==> config.mk <==
export PLATFORM = ihp-sg13g2
export DESIGN_NAME = uart_tx_sched
export DESIGN_NICKNAME = d
export VERILOG_FILES = /design/src/rtl/uart_pkg.sv /design/src/rtl/rr_arbiter.sv /design/src/rtl/uart_tx_sched.sv
export SDC_FILE = /design/constraint.sdc
export NUM_CORES = 1
export LEC_CHECK = 0
export ABC_CLOCK_PERIOD_IN_PS = 3780
export BUFFER_PORTS_ARGS = -buffer_cell sg13g2_buf_2
export CAP_MARGIN = 20
export CORE_MARGIN = 24
export CORE_UTILIZATION = 40
export DETAILED_ROUTE_END_ITERATION = 12
export PLACE_DENSITY_LB_ADDON = 0.08
export REMOVE_ABC_BUFFERS = 1
export SETUP_SLACK_MARGIN = 0.02
export SLEW_MARGIN = 20
export SYNTH_ARGS = -nofsm -noshare
export SYNTH_HDL_FRONTEND = slang
export SYNTH_SLANG_ARGS = --single-unit
==> constraint.sdc <==
create_clock -name clk -period 3.78 [get_ports clk]
set_clock_uncertainty 0.2 [all_clocks]
set_input_delay 0 -clock clk [delete_from_list [all_inputs] [get_ports clk]]
set_output_delay 0 -clock clk [all_outputs]
set_load 0.1 [all_outputs]
==> src/rtl/uart_pkg.sv <==
// ---------------------------------------------------------------------------
// uart_pkg
// Shared definitions for the UART transmit scheduler.
//   UART_DATA_W    default byte width of the transmit path
//   sched_state_e  scheduler FSM states (IDLE/LAUNCH/WAIT_ACK/WAIT_DONE)
//   rr_next        wrap-around increment used for the round-robin pointer
// ---------------------------------------------------------------------------
package uart_pkg;

    localparam int UART_DATA_W = 8;

    typedef enum logic [1:0] {
        ST_IDLE      = 2'd0,
        ST_LAUNCH    = 2'd1,
        ST_WAIT_ACK  = 2'd2,
        ST_WAIT_DONE = 2'd3
    } sched_state_e;

    // Next requester index after idx, wrapping from n-1 back to 0.
    function automatic int unsigned rr_next(input int unsigned idx, input int unsigned n);
        return ((idx + 32'd1) >= n) ? 32'd0 : (idx + 32'd1);
    endfunction

endpackage

==> src/rtl/rr_arbiter.sv <==
// ---------------------------------------------------------------------------
// rr_arbiter
// Combinational round-robin pick: the winner is the first requester whose bit
// is set, scanning upward from the pointer and wrapping past NUM_REQ-1.
// Ports:
//   req_i    NUM_REQ            request vector
//   ptr_i    $clog2(NUM_REQ)    index that has first claim this round
//   grant_o  NUM_REQ            one-hot grant (all zero when nothing requests)
//   idx_o    $clog2(NUM_REQ)    index of the granted requester
//   valid_o  1                  at least one request is present
// ---------------------------------------------------------------------------
module rr_arbiter #(
    parameter int NUM_REQ = 4
) (
    input  logic [NUM_REQ-1:0]         req_i,
    input  logic [$clog2(NUM_REQ)-1:0] ptr_i,
    output logic [NUM_REQ-1:0]         grant_o,
    output logic [$clog2(NUM_REQ)-1:0] idx_o,
    output logic                       valid_o
);

    localparam int IDW = $clog2(NUM_REQ);

    // Walk the candidates in priority order starting at the pointer; the
    // first requesting candidate wins and later ones are ignored via valid_o.
    always_comb begin
        int               cand;
        logic [IDW-1:0]   cand_idx;
        grant_o  = '0;
        idx_o    = '0;
        valid_o  = 1'b0;
        cand     = 0;
        cand_idx = '0;
        for (int k = 0; k < NUM_REQ; k++) begin
            cand = int'(ptr_i) + k;
            if (cand >= NUM_REQ) begin
                cand = cand - NUM_REQ;
            end
            cand_idx = IDW'(cand);
            if (!valid_o && req_i[cand_idx]) begin
                valid_o           = 1'b1;
                idx_o             = cand_idx;
                grant_o[cand_idx] = 1'b1;
            end
        end
    end

endmodule

==> src/rtl/uart_tx_sched.sv <==
// ---------------------------------------------------------------------------
// uart_tx_sched
// Round-robin scheduler sharing one UART transmitter among NUM_REQ byte
// sources. A grant is held for a burst of up to MAX_BURST bytes; bytes are
// paced off the transmitter's tx_busy, and a missing busy response is
// reported through ack_err. All outputs are registered.
// Ports:
//   clk        system clock
//   rst        synchronous active-high reset
//   req_valid  per-requester byte pending
//   req_data   per-requester byte, requester i at [i*DATA_W +: DATA_W]
//   req_last   per-requester last-byte-of-burst flag
//   req_ready  one-cycle pulse: byte of requester i consumed
//   tx_data    byte to transmitter, held until the next tx_start
//   tx_start   one-cycle launch pulse to transmitter
//   tx_busy    transmitter busy (start bit .. stop bit)
//   grant_id   current / most recent granted requester
//   active     a grant is held
//   ack_err    one-cycle pulse: tx_busy did not rise within ACK_TO cycles
// ---------------------------------------------------------------------------
module uart_tx_sched
    import uart_pkg::*;
#(
    parameter int NUM_REQ   = 4,
    parameter int DATA_W    = UART_DATA_W,
    parameter int MAX_BURST = 4,
    parameter int ACK_TO    = 16
) (
    input  logic                        clk,
    input  logic                        rst,
    input  logic [NUM_REQ-1:0]          req_valid,
    input  logic [NUM_REQ*DATA_W-1:0]   req_data,
    input  logic [NUM_REQ-1:0]          req_last,
    output logic [NUM_REQ-1:0]          req_ready,
    output logic [DATA_W-1:0]           tx_data,
    output logic                        tx_start,
    input  logic                        tx_busy,
    output logic [$clog2(NUM_REQ)-1:0]  grant_id,
    output logic                        active,
    output logic                        ack_err
);

    localparam int IDW = $clog2(NUM_REQ);
    localparam int CW  = $clog2(MAX_BURST + 1);
    localparam int TW  = $clog2(ACK_TO + 1);

    sched_state_e          state_q;
    logic [IDW-1:0]        rr_ptr_q;
    logic [IDW-1:0]        grant_id_q;
    logic                  active_q;
    logic [CW-1:0]         count_q;
    logic [TW-1:0]         timer_q;
    logic                  last_q;
    logic [DATA_W-1:0]     tx_data_q;
    logic                  tx_start_q;
    logic [NUM_REQ-1:0]    req_ready_q;
    logic                  ack_err_q;

    logic [NUM_REQ-1:0]    arb_grant;
    logic [IDW-1:0]        arb_idx;
    logic                  arb_valid;

    logic [IDW-1:0]        sel_idx;
    logic [DATA_W-1:0]     sel_data;
    logic                  sel_last;
    logic [NUM_REQ-1:0]    holder_onehot;
    logic [IDW-1:0]        rr_ptr_d;
    logic [CW-1:0]         count_d;
    logic                  burst_more;

    rr_arbiter #(
        .NUM_REQ (NUM_REQ)
    ) u_arb (
        .req_i   (req_valid),
        .ptr_i   (rr_ptr_q),
        .grant_o (arb_grant),
        .idx_o   (arb_idx),
        .valid_o (arb_valid)
    );

    // Byte capture source: the fresh arbitration winner when idle, otherwise
    // the current holder continuing its burst. Also precomputes the pointer
    // after release and whether the holder may send another byte.
    always_comb begin
        sel_idx       = (state_q == ST_IDLE) ? arb_idx : grant_id_q;
        sel_data      = req_data[int'(sel_idx)*DATA_W +: DATA_W];
        sel_last      = req_last[sel_idx];
        holder_onehot = '0;
        holder_onehot[grant_id_q] = 1'b1;
        rr_ptr_d      = IDW'(rr_next(32'(grant_id_q), NUM_REQ));
        count_d       = count_q + 1'b1;
        burst_more    = req_valid[grant_id_q] && !last_q && (count_q < CW'(MAX_BURST));
    end

    // Scheduler FSM. Pulse outputs default low each cycle and are raised only
    // on the edge that makes the corresponding decision, so they come out as
    // single registered pulses. A release always passes through IDLE, which
    // guarantees at least one idle cycle between bursts; grant_id is left at
    // its last value so it still names the most recent holder.
    always_ff @(posedge clk) begin
        if (rst) begin
            state_q     <= ST_IDLE;
            rr_ptr_q    <= '0;
            grant_id_q  <= '0;
            active_q    <= 1'b0;
            count_q     <= '0;
            timer_q     <= '0;
            last_q      <= 1'b0;
            tx_data_q   <= '0;
            tx_start_q  <= 1'b0;
            req_ready_q <= '0;
            ack_err_q   <= 1'b0;
        end else begin
            tx_start_q  <= 1'b0;
            req_ready_q <= '0;
            ack_err_q   <= 1'b0;
            case (state_q)
                ST_IDLE: begin
                    if (arb_valid) begin
                        grant_id_q  <= arb_idx;
                        active_q    <= 1'b1;
                        count_q     <= CW'(1);
                        last_q      <= sel_last;
                        tx_data_q   <= sel_data;
                        tx_start_q  <= 1'b1;
                        req_ready_q <= arb_grant;
                        state_q     <= ST_LAUNCH;
                    end
                end
                ST_LAUNCH: begin
                    timer_q <= '0;
                    state_q <= ST_WAIT_ACK;
                end
                ST_WAIT_ACK: begin
                    if (tx_busy) begin
                        state_q <= ST_WAIT_DONE;
                    end else if (timer_q == TW'(ACK_TO - 1)) begin
                        ack_err_q <= 1'b1;
                        active_q  <= 1'b0;
                        rr_ptr_q  <= rr_ptr_d;
                        state_q   <= ST_IDLE;
                    end else begin
                        timer_q <= timer_q + 1'b1;
                    end
                end
                ST_WAIT_DONE: begin
                    if (!tx_busy) begin
                        if (burst_more) begin
                            count_q     <= count_d;
                            last_q      <= sel_last;
                            tx_data_q   <= sel_data;
                            tx_start_q  <= 1'b1;
                            req_ready_q <= holder_onehot;
                            state_q     <= ST_LAUNCH;
                        end else begin
                            active_q <= 1'b0;
                            rr_ptr_q <= rr_ptr_d;
                            state_q  <= ST_IDLE;
                        end
                    end
                end
                default: begin
                    state_q <= ST_IDLE;
                end
            endcase
        end
    end

    assign req_ready = req_ready_q;
    assign tx_data   = tx_data_q;
    assign tx_start  = tx_start_q;
    assign grant_id  = grant_id_q;
    assign active    = active_q;
    assign ack_err   = ack_err_q;

endmodule

==> ihp-sg13g2_excerpts/config.mk <==
# Some lines of ihp-sg13g2/config.mk
# The design's config.mk overrides what is set with ?=.
export DONT_USE_CELLS += \
sg13g2_lgcp_1 \
sg13g2_sighold \
sg13g2_slgcp_1 \
sg13g2_dfrbp_2
export IO_PLACER_V ?= Metal2
export IO_PLACER_H ?= Metal3
export MIN_ROUTING_LAYER    ?= Metal2
export MAX_ROUTING_LAYER    ?= Metal5
==> ihp-sg13g2_excerpts/tech.lef <==
# Some lines of ihp-sg13g2/lef/sg13g2_tech.lef
LAYER Metal2
  TYPE ROUTING ;
  DIRECTION VERTICAL ;
  PITCH 0.48 ;
  WIDTH 0.20 ;
END Metal2
LAYER Metal3
  TYPE ROUTING ;
  DIRECTION HORIZONTAL ;
  PITCH 0.42 ;
  WIDTH 0.20 ;
END Metal3
LAYER Metal4
  TYPE ROUTING ;
  DIRECTION VERTICAL ;
  PITCH 0.48 ;
  WIDTH 0.20 ;
END Metal4
LAYER Metal5
  TYPE ROUTING ;
  DIRECTION HORIZONTAL ;
  PITCH 0.42 ;
  WIDTH 0.20 ;
END Metal5
# Some lines of ihp-sg13g2/lef/sg13g2_stdcell.lef
SITE CoreSite
  CLASS CORE ;
  SIZE 0.48 BY 3.78 ;
END CoreSite
==> ihp-sg13g2_excerpts/setRC.tcl <==
# Some lines of ihp-sg13g2/setRC.tcl
# kohm/um and pF/um, for estimates until the routed wires are extracted.
set_layer_rc -layer Metal2 -resistance 2.53519E-03 -capacitance 1.69121E-04
set_layer_rc -layer Metal3 -resistance 1.54329E-03 -capacitance 1.82832E-04
set_layer_rc -layer Metal4 -resistance 6.31424E-04 -capacitance 1.66454E-04
set_layer_rc -layer Metal5 -resistance 6.84051E-04 -capacitance 8.57431E-05
set_wire_rc -signal -resistance 2.07259E-03 -capacitance 1.73072E-04
set_wire_rc -clock -resistance 2.48603E-03 -capacitance 1.44812E-04
==> ihp-sg13g2_excerpts/cells.lib <==
/* Excerpt of the cell library that the flow read, with its values unchanged. It holds, for a
   selection of cell families, the type with the most instances after synthesis of run 1. It also
   covers part of the worst setup path after layout of run 1. Some of that path's arcs have their
   delay table, in full. Where several tables fit an arc's edges, the slowest sets its delay; tables
   that set no delay on this path are left out. Everything else is left out. */
/* ihp-sg13g2/lib/sg13g2_stdcell_typ_1p20V_25C.lib */
library (sg13g2_stdcell_typ_1p20V_25C) {
  delay_model : table_lookup;
  capacitive_load_unit (1,pf);
  leakage_power_unit : "1pW";
  time_unit : "1ns";
  voltage_unit : "1V";
  nom_temperature : 25;
  nom_voltage : 1.2;
  operating_conditions (sg13g2_stdcell_typ_1p20V_25C) {
    process : 1;
    temperature : 25;
    voltage : 1.2;
  }
  lu_table_template (TIMING_DELAY_7x7ds1) {
    variable_1 : input_net_transition;
    variable_2 : total_output_net_capacitance;
  }
  cell (sg13g2_a21oi_1) {
    area : 9.072;
    cell_leakage_power : 114.477;
    pin (Y) {
      direction : "output";
      function : "!((A1*A2)+B1)";
      max_capacitance : 0.3;
    }
    pin (A1) {
      direction : "input";
      capacitance : 0.00301392;
    }
    pin (A2) {
      direction : "input";
      capacitance : 0.00304949;
    }
    pin (B1) {
      direction : "input";
      capacitance : 0.00287829;
    }
  }
  cell (sg13g2_dfrbpq_1) {
    area : 48.9888;
    cell_leakage_power : 510.516;
    pin (Q) {
      direction : "output";
      function : "IQ";
      max_capacitance : 0.3;
    }
    pin (CLK) {
      direction : "input";
      capacitance : 0.00276968;
    }
    pin (D) {
      direction : "input";
      capacitance : 0.00141962;
    }
    pin (RESET_B) {
      direction : "input";
      capacitance : 0.00508666;
    }
    ff (IQ,IQN) {
      clear : "RESET_B'";
      clocked_on : "CLK";
      next_state : "D";
    }
  }
  cell (sg13g2_dlygate4sd3_1) {
    area : 16.3296;
    pin (X) {
      direction : "output";
      function : "A";
      max_capacitance : 0.3;
      timing () {
        related_pin : "A";
        timing_sense : positive_unate;
        timing_type : combinational;
        cell_fall (TIMING_DELAY_7x7ds1) {
          index_1 ("0.0186, 0.0966, 0.174, 0.3294, 0.6408, 1.263, 2.5074");
          index_2 ("0.001, 0.0234, 0.039, 0.0648, 0.108, 0.18, 0.3");
          values ( \
            "0.35893, 0.437052, 0.476526, 0.536837, 0.634141, 0.794506, 1.061", \
            "0.402075, 0.480173, 0.51913, 0.579847, 0.677245, 0.837373, 1.10383", \
            "0.438218, 0.516379, 0.555918, 0.616099, 0.71346, 0.873871, 1.14025", \
            "0.499116, 0.577275, 0.61644, 0.677031, 0.774362, 0.93469, 1.20117", \
            "0.593103, 0.671387, 0.710501, 0.770994, 0.868489, 1.02876, 1.29527", \
            "0.727564, 0.805561, 0.84478, 0.905353, 1.00285, 1.16316, 1.42966", \
            "0.90967, 0.988401, 1.02775, 1.08858, 1.18601, 1.34632, 1.61288" \
          );
        }
      }
    }
    pin (A) {
      direction : "input";
      capacitance : 0.00150175;
    }
  }
  cell (sg13g2_mux2_1) {
    area : 18.144;
    cell_leakage_power : 246.339;
    pin (X) {
      direction : "output";
      function : "(!S*A0)+(S*A1)";
      max_capacitance : 0.3;
      timing () {
        related_pin : "S";
        timing_sense : negative_unate;
        timing_type : combinational;
        when : "(A0 * !A1)";
        cell_fall (TIMING_DELAY_7x7ds1) {
          index_1 ("0.0186, 0.0966, 0.174, 0.3294, 0.6408, 1.263, 2.5074");
          index_2 ("0.001, 0.0234, 0.039, 0.0648, 0.108, 0.18, 0.3");
          values ( \
            "0.138607, 0.204684, 0.240811, 0.299048, 0.395457, 0.555442, 0.821987", \
            "0.171992, 0.237997, 0.274246, 0.332492, 0.428918, 0.58914, 0.855724", \
            "0.193266, 0.259153, 0.295551, 0.353757, 0.450214, 0.610351, 0.876965", \
            "0.223782, 0.289763, 0.326061, 0.384371, 0.480781, 0.640974, 0.90745", \
            "0.268417, 0.334422, 0.370815, 0.429111, 0.525507, 0.685743, 0.952196", \
            "0.330238, 0.396961, 0.433315, 0.491585, 0.588106, 0.748273, 1.01484", \
            "0.412935, 0.481315, 0.517845, 0.576458, 0.672935, 0.833431, 1.0999" \
          );
        }
      }
    }
    pin (A0) {
      direction : "input";
      capacitance : 0.00278055;
    }
    pin (A1) {
      direction : "input";
      capacitance : 0.00288461;
    }
    pin (S) {
      direction : "input";
      capacitance : 0.00505031;
    }
  }
  cell (sg13g2_nor2_1) {
    area : 7.2576;
    cell_leakage_power : 82.9235;
    pin (Y) {
      direction : "output";
      function : "!(A+B)";
      max_capacitance : 0.3;
    }
    pin (A) {
      direction : "input";
      capacitance : 0.00304068;
    }
    pin (B) {
      direction : "input";
      capacitance : 0.00291906;
    }
  }
  cell (sg13g2_nor2b_1) {
    area : 9.072;
    pin (Y) {
      direction : "output";
      function : "!(A+!B_N)";
      max_capacitance : 0.3;
      timing () {
        related_pin : "A";
        timing_sense : negative_unate;
        timing_type : combinational;
        cell_fall (TIMING_DELAY_7x7ds1) {
          index_1 ("0.0186, 0.0966, 0.174, 0.3294, 0.6408, 1.263, 2.5074");
          index_2 ("0.001, 0.0234, 0.039, 0.0648, 0.108, 0.18, 0.3");
          values ( \
            "0.0218649, 0.0737125, 0.108211, 0.165156, 0.260477, 0.419347, 0.684112", \
            "0.0430792, 0.119788, 0.157283, 0.215415, 0.310776, 0.469645, 0.734273", \
            "0.0544813, 0.15415, 0.198173, 0.261727, 0.359744, 0.518857, 0.783385", \
            "0.0687593, 0.205549, 0.262289, 0.339516, 0.449647, 0.615229, 0.880707", \
            "0.0872191, 0.280762, 0.358065, 0.460062, 0.597672, 0.79008, 1.07372", \
            "0.108967, 0.384378, 0.495463, 0.635317, 0.822715, 1.06855, 1.40809", \
            "0.130693, 0.515384, 0.677396, 0.882971, 1.1426, 1.48354, 1.92662" \
          );
        }
      }
    }
    pin (A) {
      direction : "input";
      capacitance : 0.00292348;
    }
    pin (B_N) {
      direction : "input";
      capacitance : 0.00226593;
    }
  }
  cell (sg13g2_o21ai_1) {
    area : 9.072;
    cell_leakage_power : 126.64;
    pin (Y) {
      direction : "output";
      function : "!((A1+A2)*B1)";
      max_capacitance : 0.3;
    }
    pin (A1) {
      direction : "input";
      capacitance : 0.00337155;
    }
    pin (A2) {
      direction : "input";
      capacitance : 0.0033406;
    }
    pin (B1) {
      direction : "input";
      capacitance : 0.00320963;
    }
  }
}
# --- After elaboration in Yosys (flattened, before gate mapping) ---
# Index checks and enable logic that the tools add are counted.
word_totals:
  reg_bits: 30
  latchBits: 0
  mem_bits_rw: 0
  mem_bits_ro: 0
  in_bits: 43
  elab_cells: 162
  memories: 0
classes:
  n_addsub: 10
  multipliers: 0
  n_div: 0
  n_lt_le_gt_ge: 17
  eq_ne: 12
  shift: 1
  mux: 81
  bitwise_logic: 4
  n_reduce_logical: 26
op_table:
  columns: ["op", "count"]
  rows:
  - ["2-bit 2-to-1 mux", 18]
  - ["32-bit by 6-bit indexed part select with 8-bit output", 1]
  - ["1-bit 2-to-1 mux", 28]
  - ["4-bit 2-to-1 mux", 7]
  - ["8-bit 2-to-1 mux", 3]
  - ["2-bit by 3-bit < comparator with 1-bit output, second input constant", 6]
  - ["8-bit case mux with 2 select lines", 1]
  - ["2-bit != test, second input constant", 7]
  - ["1-bit binary-select mux with 2-bit select", 6]
  - ["3-bit >= comparator, second input constant", 4]
  - ["4-bit bitwise OR", 3]
  - ["1-bit demux with 2-bit select", 5]
  - ["2-bit by 1-bit >= comparator with 1-bit output, second input constant", 5]
  - ["1-bit logical AND", 10]
  - ["5-bit 2-to-1 mux", 2]
  - ["5-bit case mux with 2 select lines", 1]
  - ["3-bit 2-to-1 mux", 3]
  - ["2-bit case mux with 4 select lines", 1]
  - ["4-bit case mux with 2 select lines", 1]
  - ["2-bit by 1-bit subtractor with 2-bit output, second input constant", 4]
  - ["2-bit by 1-bit adder with 3-bit output, second input constant", 2]
  - ["2-bit by 2-bit adder with 3-bit output, second input constant", 2]
  - ["3-bit case mux with 2 select lines", 1]
  - ["3-bit AND reduction", 2]
  - ["other kinds (21)", 28]

# --- Longest topological paths before layout ---
# Gate-level depths: netlist of run 1.
depth:
  depth_word: 20
  depth_mapped: 9

# --- Modules after synthesis ---
# Synthesis of run 1 repeated with hierarchy kept, for this count alone.
hier_totals:
  hier_cells: 197
  hier_area_um2: 3432.7
by_module_without_submodules:
  columns: ["module", "n_inst", "cells_per_inst", "area_each_um2", "seq_area_each_um2"]
  rows:
  - ["uart_tx_sched", 1, 165, 3120.6, 1469.7]
  - ["rr_arbiter", 1, 32, 312.1, 0.0]

# --- Least setup slack after synthesis of run 1 ---
# Ideal clock, no wire load.
synth_timing:
  path_type: "reg-to-reg"
  startpoint: "reg grant_id_q[1], in the netlist grant_id[1]"
  endpoint: "reg tx_data_q[0], in the netlist tx_data[0]"
  arrival_ns: 1.434
  required_ns: 3.444
  slack_ns: 2.010
  stages_incl_launch_ff: 8
  path_cell_list: "dfrbpq_1 -> buf_8 -> mux4_1 -> and4_1 -> nor2_2 -> buf_2 -> nor3_1 -> nor4_2"
synth_between:
  elab_chain_len: 6
synth_lines:
  columns: ["element", "line", "source"]
  rows:
  - ["start: declaration", "uart_tx_sched.sv:49", "logic [IDW-1:0] grant_id_q;"]
  - ["start signal: assignment", "uart_tx_sched.sv:120", "grant_id_q <= arb_idx;"]
  - ["branches (longest 6 deep; another with 32-bit by 6-bit indexed part select with 8-bit output)", null, null]
  - ["end signal: assignment", "uart_tx_sched.sv:124", "tx_data_q <= sel_data;"]
  - ["end signal: assignment", "uart_tx_sched.sv:151", "tx_data_q <= sel_data;"]
  - ["end: declaration", "uart_tx_sched.sv:54", "logic [DATA_W-1:0] tx_data_q;"]
# Parallel ways; which one is timed is not known. The select of a mux whose other input is x is not followed.
# A chain may end at the register's enable or synchronous reset.

# --- Worst setup path in the final report of run 1 ---
layout_timing:
  startpoint: "in req_valid[3]"
  endpoint: "reg tx_data_q[0], in the netlist tx_data[0]"
layout_between:
  elab_chain_len: 17
layout_lines:
  columns: ["element", "line", "source"]
  rows:
  - ["start: declaration", "uart_tx_sched.sv:31", "input logic [NUM_REQ-1:0] req_valid,"]
  - ["1-bit binary-select mux with 2-bit select", "rr_arbiter.sv:40", "if (!valid_o && req_i[cand_idx]) begin"]
  - ["1-bit 2-to-1 mux (not written as such)", "rr_arbiter.sv:40", null]
  - ["1-bit 2-to-1 mux", "rr_arbiter.sv:40", null]
  - ["1-bit zero test", "rr_arbiter.sv:40", null]
  - ["1-bit logical AND", "rr_arbiter.sv:40", null]
  - ["1-bit 2-to-1 mux", "rr_arbiter.sv:40", null]
  - ["1-bit zero test", "rr_arbiter.sv:40", null]
  - ["1-bit logical AND", "rr_arbiter.sv:40", null]
  - ["1-bit 2-to-1 mux", "rr_arbiter.sv:40", null]
  - ["1-bit zero test", "rr_arbiter.sv:40", null]
  - ["1-bit logical AND", "rr_arbiter.sv:40", null]
  - ["2-bit 2-to-1 mux", "rr_arbiter.sv:40", null]
  - ["2-bit 2-to-1 mux", "uart_tx_sched.sv:85", "sel_idx = (state_q == ST_IDLE) ? arb_idx : grant_id_q;"]
  - ["32-bit by 6-bit indexed part select with 8-bit output", "uart_tx_sched.sv:86", "sel_data = req_data[int'(sel_idx)*DATA_W +: DATA_W];"]
  - ["8-bit 2-to-1 mux", "uart_tx_sched.sv:148", "if (burst_more) begin"]
  - ["8-bit 2-to-1 mux", "uart_tx_sched.sv:147", "if (!tx_busy) begin"]
  - ["8-bit case mux with 2 select lines", "uart_tx_sched.sv:117", "case (state_q)"]
# Parallel ways exist; a longest one is shown, timed or not. The select of a mux whose other input is x is not followed.

# --- Cells and area after synthesis of run 1, for the excerpt's cell types ---
synth_cells_by_type:
  columns: ["cell", "count", "total_area_um2"]
  rows:
  - ["dfrbpq_1", 30, 1469.7]
  - ["nor2_1", 26, 188.7]
  - ["mux2_1", 21, 381.0]
  - ["o21ai_1", 14, 127.0]
  - ["a21oi_1", 10, 90.7]
  - ["nor2b_1", 7, 63.5]
  - ["other types (28)", 112, 1304.4]
  - ["all cells", 220, 3625.1]

# --- Worst setup path after layout of run 1, arc by arc ---
# Extracted parasitics: loads include the wires, and delays are computed at the effective capacitance, not at the whole load.
layout_launch:
  path_type: "input-to-reg"
  input_arrival_ns: 0.0000
layout_arcs:
  columns: ["cell", "arc", "edge_in_out", "wire_delay_in_ns", "input_slew_ns", "load_pF", "cell_delay_ns", "t_out_ns"]
  rows:
  - ["dlygate4sd3_1", "A to X", "rise to rise", 0.0000, 0.0001, 0.0037, 0.3449, 0.3450]
  - ["buf_2", "A to X", "rise to rise", 0.0000, 0.0371, 0.0076, 0.0750, 0.4200]
  - ["buf_1", "A to X", "rise to rise", 0.0001, 0.0276, 0.0374, 0.1582, 0.5782]
  - ["nor2b_1", "A to Y", "rise to fall", 0.0001, 0.1578, 0.0050, 0.0692, 0.6476]
  - ["o21ai_1", "A2 to Y", "fall to rise", 0.0000, 0.0467, 0.0084, 0.1221, 0.7698]
  - ["a21o_1", "A2 to X", "rise to rise", 0.0000, 0.1177, 0.0326, 0.2213, 0.9912]
  - ["buf_1", "A to X", "rise to rise", 0.0006, 0.1411, 0.0403, 0.2084, 1.2001]
  - ["buf_1", "A to X", "rise to rise", 0.0006, 0.1694, 0.0576, 0.2643, 1.4650]
  - ["mux2_1", "S to X", "rise to fall", 0.0007, 0.2386, 0.0035, 0.2134, 1.6791]
  - ["dlygate4sd3_1", "A to X", "fall to fall", 0.0000, 0.0362, 0.0061, 0.3863, 2.0654]
  - ["nor3_1", "C to Y", "fall to rise", 0.0001, 0.0453, 0.0074, 0.1209, 2.1864]
  - ["nor4_2", "C to Y", "rise to fall", 0.0001, 0.1304, 0.0024, 0.0660, 2.2524]
  - ["dlygate4sd3_1", "A to X", "fall to fall", 0.0000, 0.0420, 0.0026, 0.3774, 2.6298]
layout_capture:
  arrival_ns: 2.6298
  required_ns: 3.6844
  slack_ns: 1.0546

==> metrics.txt, run 1 <==
# TYPE chip_impl_metric gauge
chip_impl_metric{name="final_layout_size_suffix_gt1_share",unit="%"} 22.7
chip_impl_metric{name="fmaxAchievable",unit="MHz"} 367
chip_impl_metric{name="coreArea",unit="mm^2"} 0.00862
chip_impl_metric{name="detail_route.wirelength.metal2",unit="um"} 3980
chip_impl_metric{name="syn2layout_area_growth",unit="%"} 35.4
chip_impl_metric{name="setup_viol",unit=""} 0
chip_impl_metric{name="portion_of_the_post_synthesis_area_used_by_sequential_elements",unit="%"} 40.5
chip_impl_metric{name="gp_congestion",unit=""} 0.527
chip_impl_metric{name="grt_first_pass_wirelength",unit="um"} 12500
chip_impl_metric{name="drc",unit=""} 0
chip_impl_info{name="hold_path_class",value="flop to flop"} 1
chip_impl_metric{name="clock_sink_count",unit=""} 30
chip_impl_metric{name="post_synthesis_average_cell_area",unit="um^2"} 16.5
chip_impl_metric{name="cts-htree-levels",unit=""} 3
chip_impl_metric{name="dp_hpwl",unit="um"} 5980
chip_impl_info{name="rsz0062_at_grt",value="no"} 1
chip_impl_metric{name="route.vias.total",unit=""} 1848
chip_impl_metric{name="finish.net_count",unit=""} 396
chip_impl_metric{name="stdcell_count",unit=""} 353
chip_impl_metric{name="clkTransAtPathRegs",unit="ps"} 40
chip_impl_metric{name="finalSetupTns",unit="ps"} 0
chip_impl_info{name="run_status",value="completed"} 1
chip_impl_metric{name="gr-total-overflow",unit=""} 0
chip_impl_info{name="cts_root_buffer",value="sg13g2_buf_4"} 1
chip_impl_metric{name="numCtsBuffers",unit=""} 9
chip_impl_metric{name="maxCapViolations",unit=""} 0
chip_impl_metric{name="dp_worst_setup_slack",unit="ps"} 1860
chip_impl_info{name="type_of_origin_of_the_critical_path",value="input pin"} 1
chip_impl_metric{name="dr_wl_metal4",unit="um"} 31
chip_impl_metric{name="number_of_antenna_violations_at_the_first_check_in_global_routing",unit=""} 0
chip_impl_metric{name="top_level_ports",unit=""} 60
chip_impl_info{name="capturing_element_type_of_the_critical_path",value="flop"} 1
chip_impl_metric{name="leakage",unit="nW"} 261
chip_impl_metric{name="required",unit="ps"} 3680
chip_impl_info{name="yosysTopAreaCell",value="sg13g2_dfrbpq_1"} 1
chip_impl_info{name="post-synth-top-count-cell",value="sg13g2_dfrbpq_1"} 1
chip_impl_info{name="hold_path_startpoint",value="timer_q[4]"} 1
chip_impl_metric{name="row_count",unit=""} 24
chip_impl_metric{name="ctsLongestPathBuffers",unit=""} 2
chip_impl_metric{name="first_pass_iters",unit=""} 4
chip_impl_metric{name="worstRegToRegCells",unit=""} 10
chip_impl_metric{name="synth.distinct_cells",unit=""} 34
chip_impl_metric{name="synth_top_cell_area_share",unit="%"} 40.5
chip_impl_info{name="hold-path-endpoint",value="timer_q[4]"} 1
chip_impl_metric{name="drv_fanout",unit=""} 0
chip_impl_metric{name="metal3_wirelength",unit="um"} 3770
chip_impl_metric{name="die_area",unit="mm^2"} 0.0205
chip_impl_metric{name="grt_usage",unit="%"} 5.55
chip_impl_metric{name="timing.slew.headroom",unit="%"} 88.8
chip_impl_metric{name="final.hold.worst_slack",unit="ps"} 74.1
chip_impl_metric{name="setup.reg_to_reg.worst_slack",unit="ps"} 1080
chip_impl_metric{name="post-cts-setup-buffers",unit=""} 0
chip_impl_info{name="reg2reg_from",value="rr_ptr_q[0]"} 1
chip_impl_info{name="worst-setup-path-type",value="input pin to flop"} 1
chip_impl_metric{name="syn-cell-area",unit="mm^2"} 0.00363
chip_impl_metric{name="antenna_cells",unit=""} 0
chip_impl_metric{name="number_of_port_buffers",unit=""} 59
chip_impl_metric{name="grt_start_max_net_pins",unit=""} 9
chip_impl_info{name="synthFlopType",value="sg13g2_dfrbpq_1"} 1
chip_impl_metric{name="power.density_cell_area",unit="mW/mm^2"} 183
chip_impl_metric{name="post-layout-total-power",unit="mW"} 0.898
chip_impl_metric{name="synth_warnings",unit=""} 1
chip_impl_metric{name="finalWirelength",unit="um"} 7780
chip_impl_metric{name="number_of_hold_slack_violations_in_the_final_timing_report",unit=""} 0
chip_impl_metric{name="postSynthRegisterBits",unit=""} 30
chip_impl_metric{name="worst_ir_drop_vdd",unit="mV"} 1.13
chip_impl_info{name="synth.top_cells.by_count",value="sg13g2_dfrbpq_1 (30), sg13g2_nor2_1 (26), sg13g2_nor3_1 (23), sg13g2_mux2_1 (21), sg13g2_o21ai_1 (14)"} 1
chip_impl_metric{name="routed_via_density",unit=""} 5.24
chip_impl_metric{name="holdPathStages",unit=""} 2
chip_impl_metric{name="drv_slew",unit=""} 0
chip_impl_metric{name="die_height",unit="um"} 143
chip_impl_metric{name="tap-cell-count",unit=""} 0
chip_impl_metric{name="first_global_vias",unit=""} 2042
chip_impl_info{name="netlist_top_cells_area",value="sg13g2_dfrbpq_1 (41%), sg13g2_mux2_1 (11%), sg13g2_nor4_2 (6.0%), sg13g2_nor3_1 (5.8%), sg13g2_nor2_1 (5.2%)"} 1
chip_impl_metric{name="place_inst",unit=""} 310
chip_impl_metric{name="tcrit_tclk_final",unit="%"} 72.1
chip_impl_metric{name="average_detailed_routed_wire_length_per_instance",unit="um"} 22.0
chip_impl_metric{name="ant_nets",unit=""} 0
chip_impl_metric{name="synthesized_netlist_cell_count",unit=""} 220
chip_impl_metric{name="floorplan.initialDensity",unit="%"} 42.0
chip_impl_metric{name="transition_at_the_pin_with_the_smallest_max_transition_slack",unit="ps"} 281
chip_impl_metric{name="path_max_fanout",unit=""} 8
chip_impl_info{name="reg2reg_to",value="tx_data[0]"} 1
chip_impl_metric{name="drtIter0Drc",unit=""} 102
chip_impl_metric{name="die-width",unit="um"} 143
chip_impl_info{name="tritoncts",value="done"} 1
chip_impl_metric{name="final_critical_path_setup_slack",unit="ps"} 1050
chip_impl_metric{name="critical_path_arrival",unit="ps"} 2630
chip_impl_metric{name="insertion_delay",unit="ps"} 220
chip_impl_metric{name="timing.final.crit_period",unit="ps"} 2730
routing by layer:
layer	share of wire, %	track usage, %	vias to the layer above
Metal5	0	0	-
Metal4	0.40	0	0
Metal3	48	9.68	8
Metal2	51	12.9	814
Metal1	-	-	1026
worst max-delay path: stages:
cell	delay [ps]
sg13g2_dlygate4sd3_1	340
sg13g2_buf_2	80
sg13g2_buf_1	160
sg13g2_nor2b_1	70
sg13g2_o21ai_1	120
sg13g2_a21o_1	220
sg13g2_buf_1	210
sg13g2_buf_1	260
sg13g2_mux2_1	210
sg13g2_dlygate4sd3_1	390
sg13g2_nor3_1	120
sg13g2_nor4_2	70
sg13g2_dlygate4sd3_1	380
cell families (layout without fill, tap and decap cells):
family	Yosys count	in the layout	share of synthesized area, %
xor+xnor	4	4	1.60
mux	22	22	11.6
simple gates	107	107	29.3
other cells	1	30	0.200
buf+inv	25	129	8.41
flops	30	30	40.5
compound gates	31	31	8.36
metrics by stage:
stage	instance area [um^2]	util, %
after floorplan	3590	-
after global placement	4240	49.2
after detailed placement	4240	49.2
after CTS	4910	56.9
after global routing	4910	56.9
final	4910	56.9
repair_timing:
item                      CTS  global route
gates resized for setup     0             0
hold endpoints to repair   23             0
hold buffers               32             0
placed cells by master (no fill, tap or decap), types with 3 or more instances in the layout:
cell type and instances:
sg13g2_dfrbpq_1 30, sg13g2_o21ai_1 14, sg13g2_nand3_1 7, sg13g2_buf_1 17, sg13g2_nor3_1 23, sg13g2_nor2_1 26, sg13g2_nand2_1 9, sg13g2_dlygate4sd3_1 32
sg13g2_nor2b_1 7, sg13g2_nand2b_1 6, sg13g2_a22oi_1 3, sg13g2_and2_1 3, sg13g2_inv_1 12, sg13g2_a21oi_1 10, sg13g2_a21o_1 3, sg13g2_tiehi 30
sg13g2_mux2_1 21, sg13g2_buf_4 9, sg13g2_buf_2 59, sg13g2_or2_1 6, sg13g2_nand4_1 3, sg13g2_nor4_2 10
flip-flops by register name, summed over array words and instances, names as in the netlist:
register   count
active         1
tx_start       1
tx_data        8
grant_id       2
last_q         1
state_q        2
rr_ptr_q       2
timer_q        5
ack_err        1
count_q        3
req_ready      4
how the worst max path moves through the flow:
| stage | cells after the start | start | endpoint |
|---|---|---|---|
| after floorplan | 6 | grant_id[1] | count_q[2] |
| after global placement | 8 | rr_ptr_q[0] | tx_data[6] |
| after detailed placement | 8 | rr_ptr_q[0] | tx_data[7] |
| after CTS | 13 | req_valid[3] | tx_data[7] |
| after global routing | 10 | rr_ptr_q[0] | tx_data[0] |
| final | 13 | req_valid[3] | tx_data[0] |
power breakdown:
part           switching, mW  internal [mW]
combinational          0.156          0.106
clock                 0.0737         0.0883
sequential           0.00894          0.464
cell type report:
class                      instances  area (um^2)
clock inverter                     2         10.9
tie                               30          218
fill                             484         3710
multi-input combinational        164         1840
clock buffer                       9          131
timing repair buffer             108         1180
sequential                        30         1470
inverter                          10         54.4
(Power assumes the default switching activity.)
==> run 2, diff against run 1 <==
--- a/config.mk
+++ b/config.mk
@@ -5,7 +5,7 @@
 export SDC_FILE = /design/constraint.sdc
 export NUM_CORES = 1
 export LEC_CHECK = 0
-export ABC_CLOCK_PERIOD_IN_PS = 3780
+export ABC_CLOCK_PERIOD_IN_PS = 2800
 export BUFFER_PORTS_ARGS = -buffer_cell sg13g2_buf_2
 export CAP_MARGIN = 20
 export CORE_MARGIN = 24
==> constraint.sdc (replaced) <==
create_clock -name clk -period 2.8 [get_ports clk]
set_clock_uncertainty 0.2 [all_clocks]
set_input_delay 0 -clock clk [delete_from_list [all_inputs] [get_ports clk]]
set_output_delay 0 -clock clk [all_outputs]
set_load 0.1 [all_outputs]
==> run 2 against run 1 <==
Cell area increased by 1.1%. Critical endpoint is now tx_data[1]. Combinational power is 37% higher. Worst hold slack about the same. Non-clock buffer count is 3 higher. Worst setup slack lost 880 ps. Via count grew 2.6%. Clock power increased by 40%.
==> metrics.txt, run 2 (synthesis results as in run 1) <==
# TYPE chip_impl_metric gauge
chip_impl_metric{name="die_height",unit="um"} 143
chip_impl_metric{name="grt_start_max_net_pins",unit=""} 9
chip_impl_info{name="worst-setup-path-type",value="input pin to flop"} 1
chip_impl_metric{name="leakage",unit="nW"} 254
chip_impl_metric{name="finalWirelength",unit="um"} 8110
chip_impl_metric{name="holdPathStages",unit=""} 2
chip_impl_metric{name="coreArea",unit="mm^2"} 0.00862
chip_impl_metric{name="post-cts-setup-buffers",unit=""} 0
chip_impl_metric{name="cts-htree-levels",unit=""} 3
chip_impl_info{name="hold-path-endpoint",value="timer_q[4]"} 1
chip_impl_metric{name="number_of_antenna_violations_at_the_first_check_in_global_routing",unit=""} 0
chip_impl_metric{name="route.vias.total",unit=""} 1896
chip_impl_metric{name="insertion_delay",unit="ps"} 220
chip_impl_metric{name="floorplan.initialDensity",unit="%"} 42.0
chip_impl_metric{name="finish.net_count",unit=""} 399
chip_impl_info{name="reg2reg_to",value="tx_data[1]"} 1
chip_impl_metric{name="finalSetupTns",unit="ps"} 0
chip_impl_metric{name="grt_first_pass_wirelength",unit="um"} 12900
chip_impl_metric{name="final_critical_path_setup_slack",unit="ps"} 172
chip_impl_metric{name="final_layout_size_suffix_gt1_share",unit="%"} 23.0
chip_impl_info{name="final_common_cell",value="sg13g2_buf_2"} 1
chip_impl_metric{name="gr-total-overflow",unit=""} 0
chip_impl_metric{name="first_global_vias",unit=""} 2086
chip_impl_info{name="run_status",value="completed"} 1
chip_impl_metric{name="sequentialPowerShare",unit="%"} 52.2
chip_impl_metric{name="number_of_port_buffers",unit=""} 59
chip_impl_metric{name="average_detailed_routed_wire_length_per_instance",unit="um"} 22.8
chip_impl_metric{name="row_count",unit=""} 24
chip_impl_metric{name="switching_share",unit="%"} 27.0
chip_impl_metric{name="tap-cell-count",unit=""} 0
chip_impl_metric{name="path_max_fanout",unit=""} 8
chip_impl_metric{name="dp_worst_setup_slack",unit="ps"} 886
chip_impl_metric{name="ant_nets",unit=""} 0
chip_impl_metric{name="drv_slew",unit=""} 0
chip_impl_info{name="type_of_origin_of_the_critical_path",value="input pin"} 1
chip_impl_metric{name="pwr-share-comb",unit="%"} 29.3
chip_impl_info{name="rsz0062_at_grt",value="no"} 1
chip_impl_metric{name="timing.final.crit_period",unit="ps"} 2630
chip_impl_metric{name="clkTransAtPathRegs",unit="ps"} 40
chip_impl_metric{name="setup.reg_to_reg.worst_slack",unit="ps"} 250
chip_impl_metric{name="syn2layout_area_growth",unit="%"} 36.8
chip_impl_metric{name="antenna_cells",unit=""} 0
chip_impl_metric{name="routed_via_density",unit=""} 5.33
chip_impl_metric{name="critical_path_arrival",unit="ps"} 2530
chip_impl_metric{name="number_of_hold_slack_violations_in_the_final_timing_report",unit=""} 0
chip_impl_info{name="mostFrequentLayoutCells",value="sg13g2_buf_2 (60), sg13g2_dlygate4sd3_1 (35), sg13g2_dfrbpq_1 (30), sg13g2_tiehi (30), sg13g2_nor2_1 (26)"} 1
chip_impl_metric{name="die-width",unit="um"} 143
chip_impl_metric{name="power.density_cell_area",unit="mW/mm^2"} 247
chip_impl_metric{name="ctsLongestPathBuffers",unit=""} 2
chip_impl_metric{name="drtIter0Drc",unit=""} 103
chip_impl_metric{name="gp_congestion",unit=""} 0.542
chip_impl_metric{name="numCtsBuffers",unit=""} 9
chip_impl_info{name="tritoncts",value="done"} 1
chip_impl_metric{name="top_level_ports",unit=""} 60
chip_impl_metric{name="internal-power",unit="mW"} 0.893
chip_impl_metric{name="tcrit_tclk_final",unit="%"} 93.9
chip_impl_info{name="cts_root_buffer",value="sg13g2_buf_4"} 1
chip_impl_info{name="hold_path_startpoint",value="timer_q[4]"} 1
chip_impl_metric{name="worst_ir_drop_vdd",unit="mV"} 5.02
chip_impl_metric{name="fmaxAchievable",unit="MHz"} 381
chip_impl_metric{name="first_pass_iters",unit=""} 4
chip_impl_metric{name="required",unit="ps"} 2710
chip_impl_metric{name="clock_sink_count",unit=""} 30
chip_impl_metric{name="maxCapViolations",unit=""} 0
chip_impl_metric{name="die_area",unit="mm^2"} 0.0205
chip_impl_metric{name="seqCellArea",unit="mm^2"} 0.00147
chip_impl_metric{name="grt_usage",unit="%"} 5.69
chip_impl_info{name="capturing_element_type_of_the_critical_path",value="flop"} 1
chip_impl_info{name="reg2reg_from",value="rr_ptr_q[0]"} 1
chip_impl_metric{name="transition_at_the_pin_with_the_smallest_max_transition_slack",unit="ps"} 264
chip_impl_info{name="hold_path_class",value="flop to flop"} 1
chip_impl_metric{name="drc",unit=""} 0
chip_impl_metric{name="timing.slew.headroom",unit="%"} 89.5
chip_impl_metric{name="power_frac_clock",unit="%"} 18.5
chip_impl_metric{name="setup_viol",unit=""} 0
chip_impl_metric{name="drv_fanout",unit=""} 0
chip_impl_metric{name="dp_hpwl",unit="um"} 6010
chip_impl_metric{name="worstRegToRegCells",unit=""} 10
chip_impl_metric{name="largest_register_ffs",unit=""} 8
chip_impl_metric{name="multi_input_comb_area",unit="mm^2"} 0.00185
chip_impl_metric{name="switching_power",unit="mW"} 0.330
chip_impl_metric{name="layout_fillers",unit=""} 500
run 2: cell count changes in the layout (fill, tap and decap cells not counted), sizes merged:
cell | previous run | this run
dlygate4sd3 | 32 | 35
run 2: through the flow:
| step | utilization, % | power [mW] | instance area [um^2] | hold WS, ps | std cells |
|---|---|---|---|---|---|
| 2_1_floorplan | - | 0.862 | 3590 | -147 | 234 |
| 3_3_place_gp | 49.2 | 0.949 | 4240 | 42.5 | 310 |
| 3_5_place_dp | 49.2 | 0.949 | 4240 | 40.7 | 310 |
| 4_1_cts | 57.5 | 1.23 | 4960 | 77.4 | 356 |
| 5_1_grt | 57.5 | 1.28 | 4960 | 86.4 | 356 |
| 6_report | 57.5 | 1.22 | 4960 | 73.9 | 356 |
run 2: final cells by class:
cell class	count	share of cell area [%]
Timing Repair Buffer	111	24.8
Clock inverter	2	0.219
Multi-Input combinational cell	164	37.2
Inverter	10	1.10
Tie cell	30	4.39
Clock buffer	9	2.63
Sequential cell	30	29.6
run 2: critical path: stages:
cell	delay [ps]
sg13g2_dlygate4sd3_1	360
sg13g2_buf_2	90
sg13g2_buf_1	160
sg13g2_nor2b_1	70
sg13g2_o21ai_1	130
sg13g2_a21o_2	210
sg13g2_buf_1	170
sg13g2_buf_2	180
sg13g2_mux2_1	180
sg13g2_dlygate4sd3_1	380
sg13g2_nor3_1	140
sg13g2_nor4_2	70
sg13g2_dlygate4sd3_1	390
run 2: timing repair:
item                                   CTS  global route
hold buffers                            35             0
setup endpoints to repair                0             3
gates resized for setup                  0             2
endpoints found under the hold margin   28             0
run 2: how the worst max path moves through the flow:
| stage | from | to | depth (start not counted) |
|---|---|---|---|
| after floorplan | grant_id[1] | count_q[2] | 6 |
| after global placement | rr_ptr_q[0] | tx_data[0] | 8 |
| after detailed placement | rr_ptr_q[0] | tx_data[7] | 8 |
| after CTS | req_valid[3] | tx_data[7] | 13 |
| after global routing | req_valid[3] | tx_data[1] | 13 |
| final | req_valid[3] | tx_data[1] | 13 |
run 2: power groups by stage:
stage                     sequential (mW)  combinational [mW]  clock (mW)
after floorplan                     0.740               0.121           0
after global placement              0.645               0.304           0
after detailed placement            0.645               0.304           0
after CTS                           0.639               0.358       0.233
after global routing                0.642               0.387       0.254
final                               0.638               0.358       0.226
run 2: metal layers:
| metal | GRT usage, % | vias up | routed length [um] | part of all wire, % |
|---|---|---|---|---|
| Metal3 | 9.57 | 25 | 3810 | 47 |
| Metal2 | 13.6 | 836 | 4170 | 51 |
| Metal5 | 0 | - | 0 | 0 |
| Metal4 | 0 | 0 | 124 | 1.5 |
| Metal1 | - | 1035 | - | - |
==> run 3, diff against run 2 <==
==> constraint.sdc (replaced) <==
create_clock -name clk -period 2.8 [get_ports clk]
set_clock_uncertainty 0.2 [all_clocks]
set_input_delay 0.14 -clock clk [delete_from_list [all_inputs] [get_ports clk]]
set_output_delay 0.14 -clock clk [all_outputs]
set_load 0.1 [all_outputs]
==> run 3 against run 2 <==
Global-route usage shrank 0.32 points. Clock power shrank 2%. Sequential share of layout area grew 3.6 points. Cell area shrank 11%. Final cell count shrank 9.3%. Clock-buffer cell count is the same. Fmax grew 30%. Non-clock buffer count shrank 33. Utilization shrank 6.2 points. Combinational power shrank 15%. Critical path depth shrank 3. Worst hold slack lost 33 ps.
==> metrics.txt, run 3 (synthesis results as in run 1) <==
# TYPE chip_impl_metric gauge
chip_impl_metric{name="clkTransAtPathRegs",unit="ps"} 40
chip_impl_info{name="rsz0062_at_grt",value="no"} 1
chip_impl_metric{name="clock_sink_count",unit=""} 30
chip_impl_metric{name="worst_ir_drop_vdd",unit="mV"} 1.45
chip_impl_info{name="tritoncts",value="done"} 1
chip_impl_metric{name="timing.slew.headroom",unit="%"} 87.6
chip_impl_metric{name="fin_area",unit="mm^2"} 0.00443
chip_impl_metric{name="final_layout_size_suffix_gt1_share",unit="%"} 24.8
chip_impl_info{name="type_of_origin_of_the_critical_path",value="input pin"} 1
chip_impl_metric{name="dr_wl_metal4",unit="um"} 52
chip_impl_metric{name="ant_nets",unit=""} 0
chip_impl_info{name="capturing_element_type_of_the_critical_path",value="flop"} 1
chip_impl_metric{name="grt_first_pass_wirelength",unit="um"} 11800
chip_impl_metric{name="fmaxAchievable",unit="MHz"} 493
chip_impl_metric{name="seqCellArea",unit="mm^2"} 0.00147
chip_impl_info{name="worst-setup-path-type",value="input pin to flop"} 1
chip_impl_metric{name="ctsLongestPathBuffers",unit=""} 2
chip_impl_metric{name="drv_fanout",unit=""} 0
chip_impl_metric{name="drtIter0Drc",unit=""} 72
chip_impl_metric{name="routed_via_density",unit=""} 5.50
chip_impl_metric{name="gr-total-overflow",unit=""} 0
chip_impl_info{name="crit_path_cell_trace",value="dlygate4sd3_1 > buf_2 > buf_1 > nor2b_1 > a221oi_1 > a21o_1 > buf_1 > mux2_1 > nor3_1 > nor4_2"} 1
chip_impl_metric{name="finish.net_count",unit=""} 366
chip_impl_info{name="critPathTopFamily",value="buffers and inverters"} 1
chip_impl_metric{name="path_max_fanout",unit=""} 8
chip_impl_metric{name="die_height",unit="um"} 143
chip_impl_metric{name="gp_congestion",unit=""} 0.534
chip_impl_metric{name="number_of_hold_slack_violations_in_the_final_timing_report",unit=""} 0
chip_impl_metric{name="numCtsBuffers",unit=""} 9
chip_impl_metric{name="final.hold.worst_slack",unit="ps"} 41.3
chip_impl_metric{name="finalSetupTns",unit="ps"} 0
chip_impl_metric{name="layout_fillers",unit=""} 523
chip_impl_metric{name="transition_at_the_pin_with_the_smallest_max_transition_slack",unit="ps"} 311
chip_impl_info{name="cp_slowest_cell",value="sg13g2_dlygate4sd3_1"} 1
chip_impl_info{name="hold_path_class",value="input pin to flop"} 1
chip_impl_metric{name="placedInstanceArea",unit="mm^2"} 0.00424
chip_impl_metric{name="floorplan.initialDensity",unit="%"} 42.0
chip_impl_metric{name="grt_start_max_net_pins",unit=""} 9
chip_impl_metric{name="coreArea",unit="mm^2"} 0.00862
chip_impl_metric{name="critPathBufInv",unit=""} 4
chip_impl_metric{name="average_detailed_routed_wire_length_per_instance",unit="um"} 23.4
chip_impl_metric{name="tap-cell-count",unit=""} 0
chip_impl_metric{name="post-cts-setup-buffers",unit=""} 0
chip_impl_metric{name="die_area",unit="mm^2"} 0.0205
chip_impl_metric{name="insertion_delay",unit="ps"} 230
chip_impl_metric{name="cts-htree-levels",unit=""} 3
chip_impl_metric{name="drc",unit=""} 0
chip_impl_metric{name="leakage",unit="nW"} 278
chip_impl_metric{name="antenna_cells",unit=""} 0
chip_impl_metric{name="power.density_cell_area",unit="mW/mm^2"} 263
chip_impl_metric{name="die-width",unit="um"} 143
chip_impl_metric{name="largest_register_ffs",unit=""} 8
chip_impl_info{name="final_common_cell",value="sg13g2_buf_2"} 1
chip_impl_metric{name="route.vias.total",unit=""} 1776
chip_impl_metric{name="number_of_port_buffers",unit=""} 59
chip_impl_metric{name="dp_hpwl",unit="um"} 6000
chip_impl_metric{name="tcrit_tclk_final",unit="%"} 72.4
chip_impl_metric{name="critical_path_arrival",unit="ps"} 1930
chip_impl_metric{name="detail_route.wirelength.metal2",unit="um"} 3540
chip_impl_info{name="cts_root_buffer",value="sg13g2_buf_4"} 1
chip_impl_metric{name="number_of_antenna_violations_at_the_first_check_in_global_routing",unit=""} 0
chip_impl_metric{name="maxCapViolations",unit=""} 0
chip_impl_metric{name="timing.final.crit_period",unit="ps"} 2030
chip_impl_metric{name="first_global_vias",unit=""} 1946
chip_impl_metric{name="finalWirelength",unit="um"} 7570
chip_impl_metric{name="slowest_cell_delay_on_critical_path",unit="ps"} 360
chip_impl_metric{name="metal3_wirelength",unit="um"} 3970
chip_impl_metric{name="ctsResizeCount",unit=""} 0
chip_impl_metric{name="required",unit="ps"} 2710
chip_impl_info{name="run_status",value="completed"} 1
chip_impl_info{name="cpMostUsedCell",value="sg13g2_buf_1"} 1
chip_impl_metric{name="first_pass_iters",unit=""} 4
chip_impl_metric{name="multi_input_comb_area",unit="mm^2"} 0.00184
chip_impl_metric{name="row_count",unit=""} 24
chip_impl_metric{name="syn2layout_area_growth",unit="%"} 22.1
chip_impl_info{name="mostFrequentLayoutCells",value="sg13g2_buf_2 (59), sg13g2_dfrbpq_1 (30), sg13g2_tiehi (30), sg13g2_nor2_1 (26), sg13g2_nor3_1 (23)"} 1
chip_impl_metric{name="drv_slew",unit=""} 0
chip_impl_metric{name="grt_usage",unit="%"} 5.37
chip_impl_metric{name="setup_viol",unit=""} 0
chip_impl_metric{name="top_level_ports",unit=""} 60
run 3: cell types whose count changed in the layout (fill, tap and decap cells not counted):
cell / before / now
sg13g2_a21o_2: 1 / 0
sg13g2_dlygate4sd3_1: 35 / 3
sg13g2_buf_2: 60 / 59
sg13g2_a21o_1: 2 / 3
run 3: timing repair:
action / in CTS / in global routing
hold buffers: 3 / 0
endpoints found under the setup margin: 0 / 0
hold endpoints to repair: 9 / 0
run 3: area by class of cell:
cell class                 count  area share, %
sequential                    30           33.2
inverter                      10           1.23
clock inverter                 2          0.246
clock buffer                   9           2.95
timing repair buffer          78           15.8
tie                           30           4.92
multi-input combinational    164           41.6
run 3: tightest hold or removal path, stage by stage:
cell	delay, ps
sg13g2_buf_2	60
sg13g2_or2_1	90
sg13g2_nand4_1	70
sg13g2_a21oi_1	60
run 3: power breakdown:
group,switching (mW),internal (mW)
Combinational,0.204,0.0998
Clock,0.102,0.119
Sequential,0.0125,0.627
Total,0.319,0.846
run 3: per-stage QoR:
stage          std cells  total power, mW  util [%]  setup slack (ps)
6_report             323             1.17      51.3               772
5_1_grt              323             1.22      51.3               650
4_1_cts              323             1.18      51.3               784
3_5_place_dp         309            0.950      49.1               915
3_3_place_gp         309            0.949      49.1               970
2_1_floorplan        234            0.862         -               978
run 3: final timing paths:
path,startpoint,to,slack [ps],depth (start not counted)
setup / recovery,req_valid[0],tx_data[7],770,10
hold / removal,req_valid[3],grant_id[0],40,4
setup reg to reg,rr_ptr_q[0],tx_data[7],980,7
hold reg to reg,timer_q[4],timer_q[4],70,2
run 3: layer usage:
layer | track usage (%) | share of wire (%) | up-vias
Metal3 | 9.98 | 52 | 9
Metal5 | 0 | 0 | -
Metal2 | 11.6 | 47 | 795
Metal1 | - | - | 972
Metal4 | 0 | 0.69 | 0
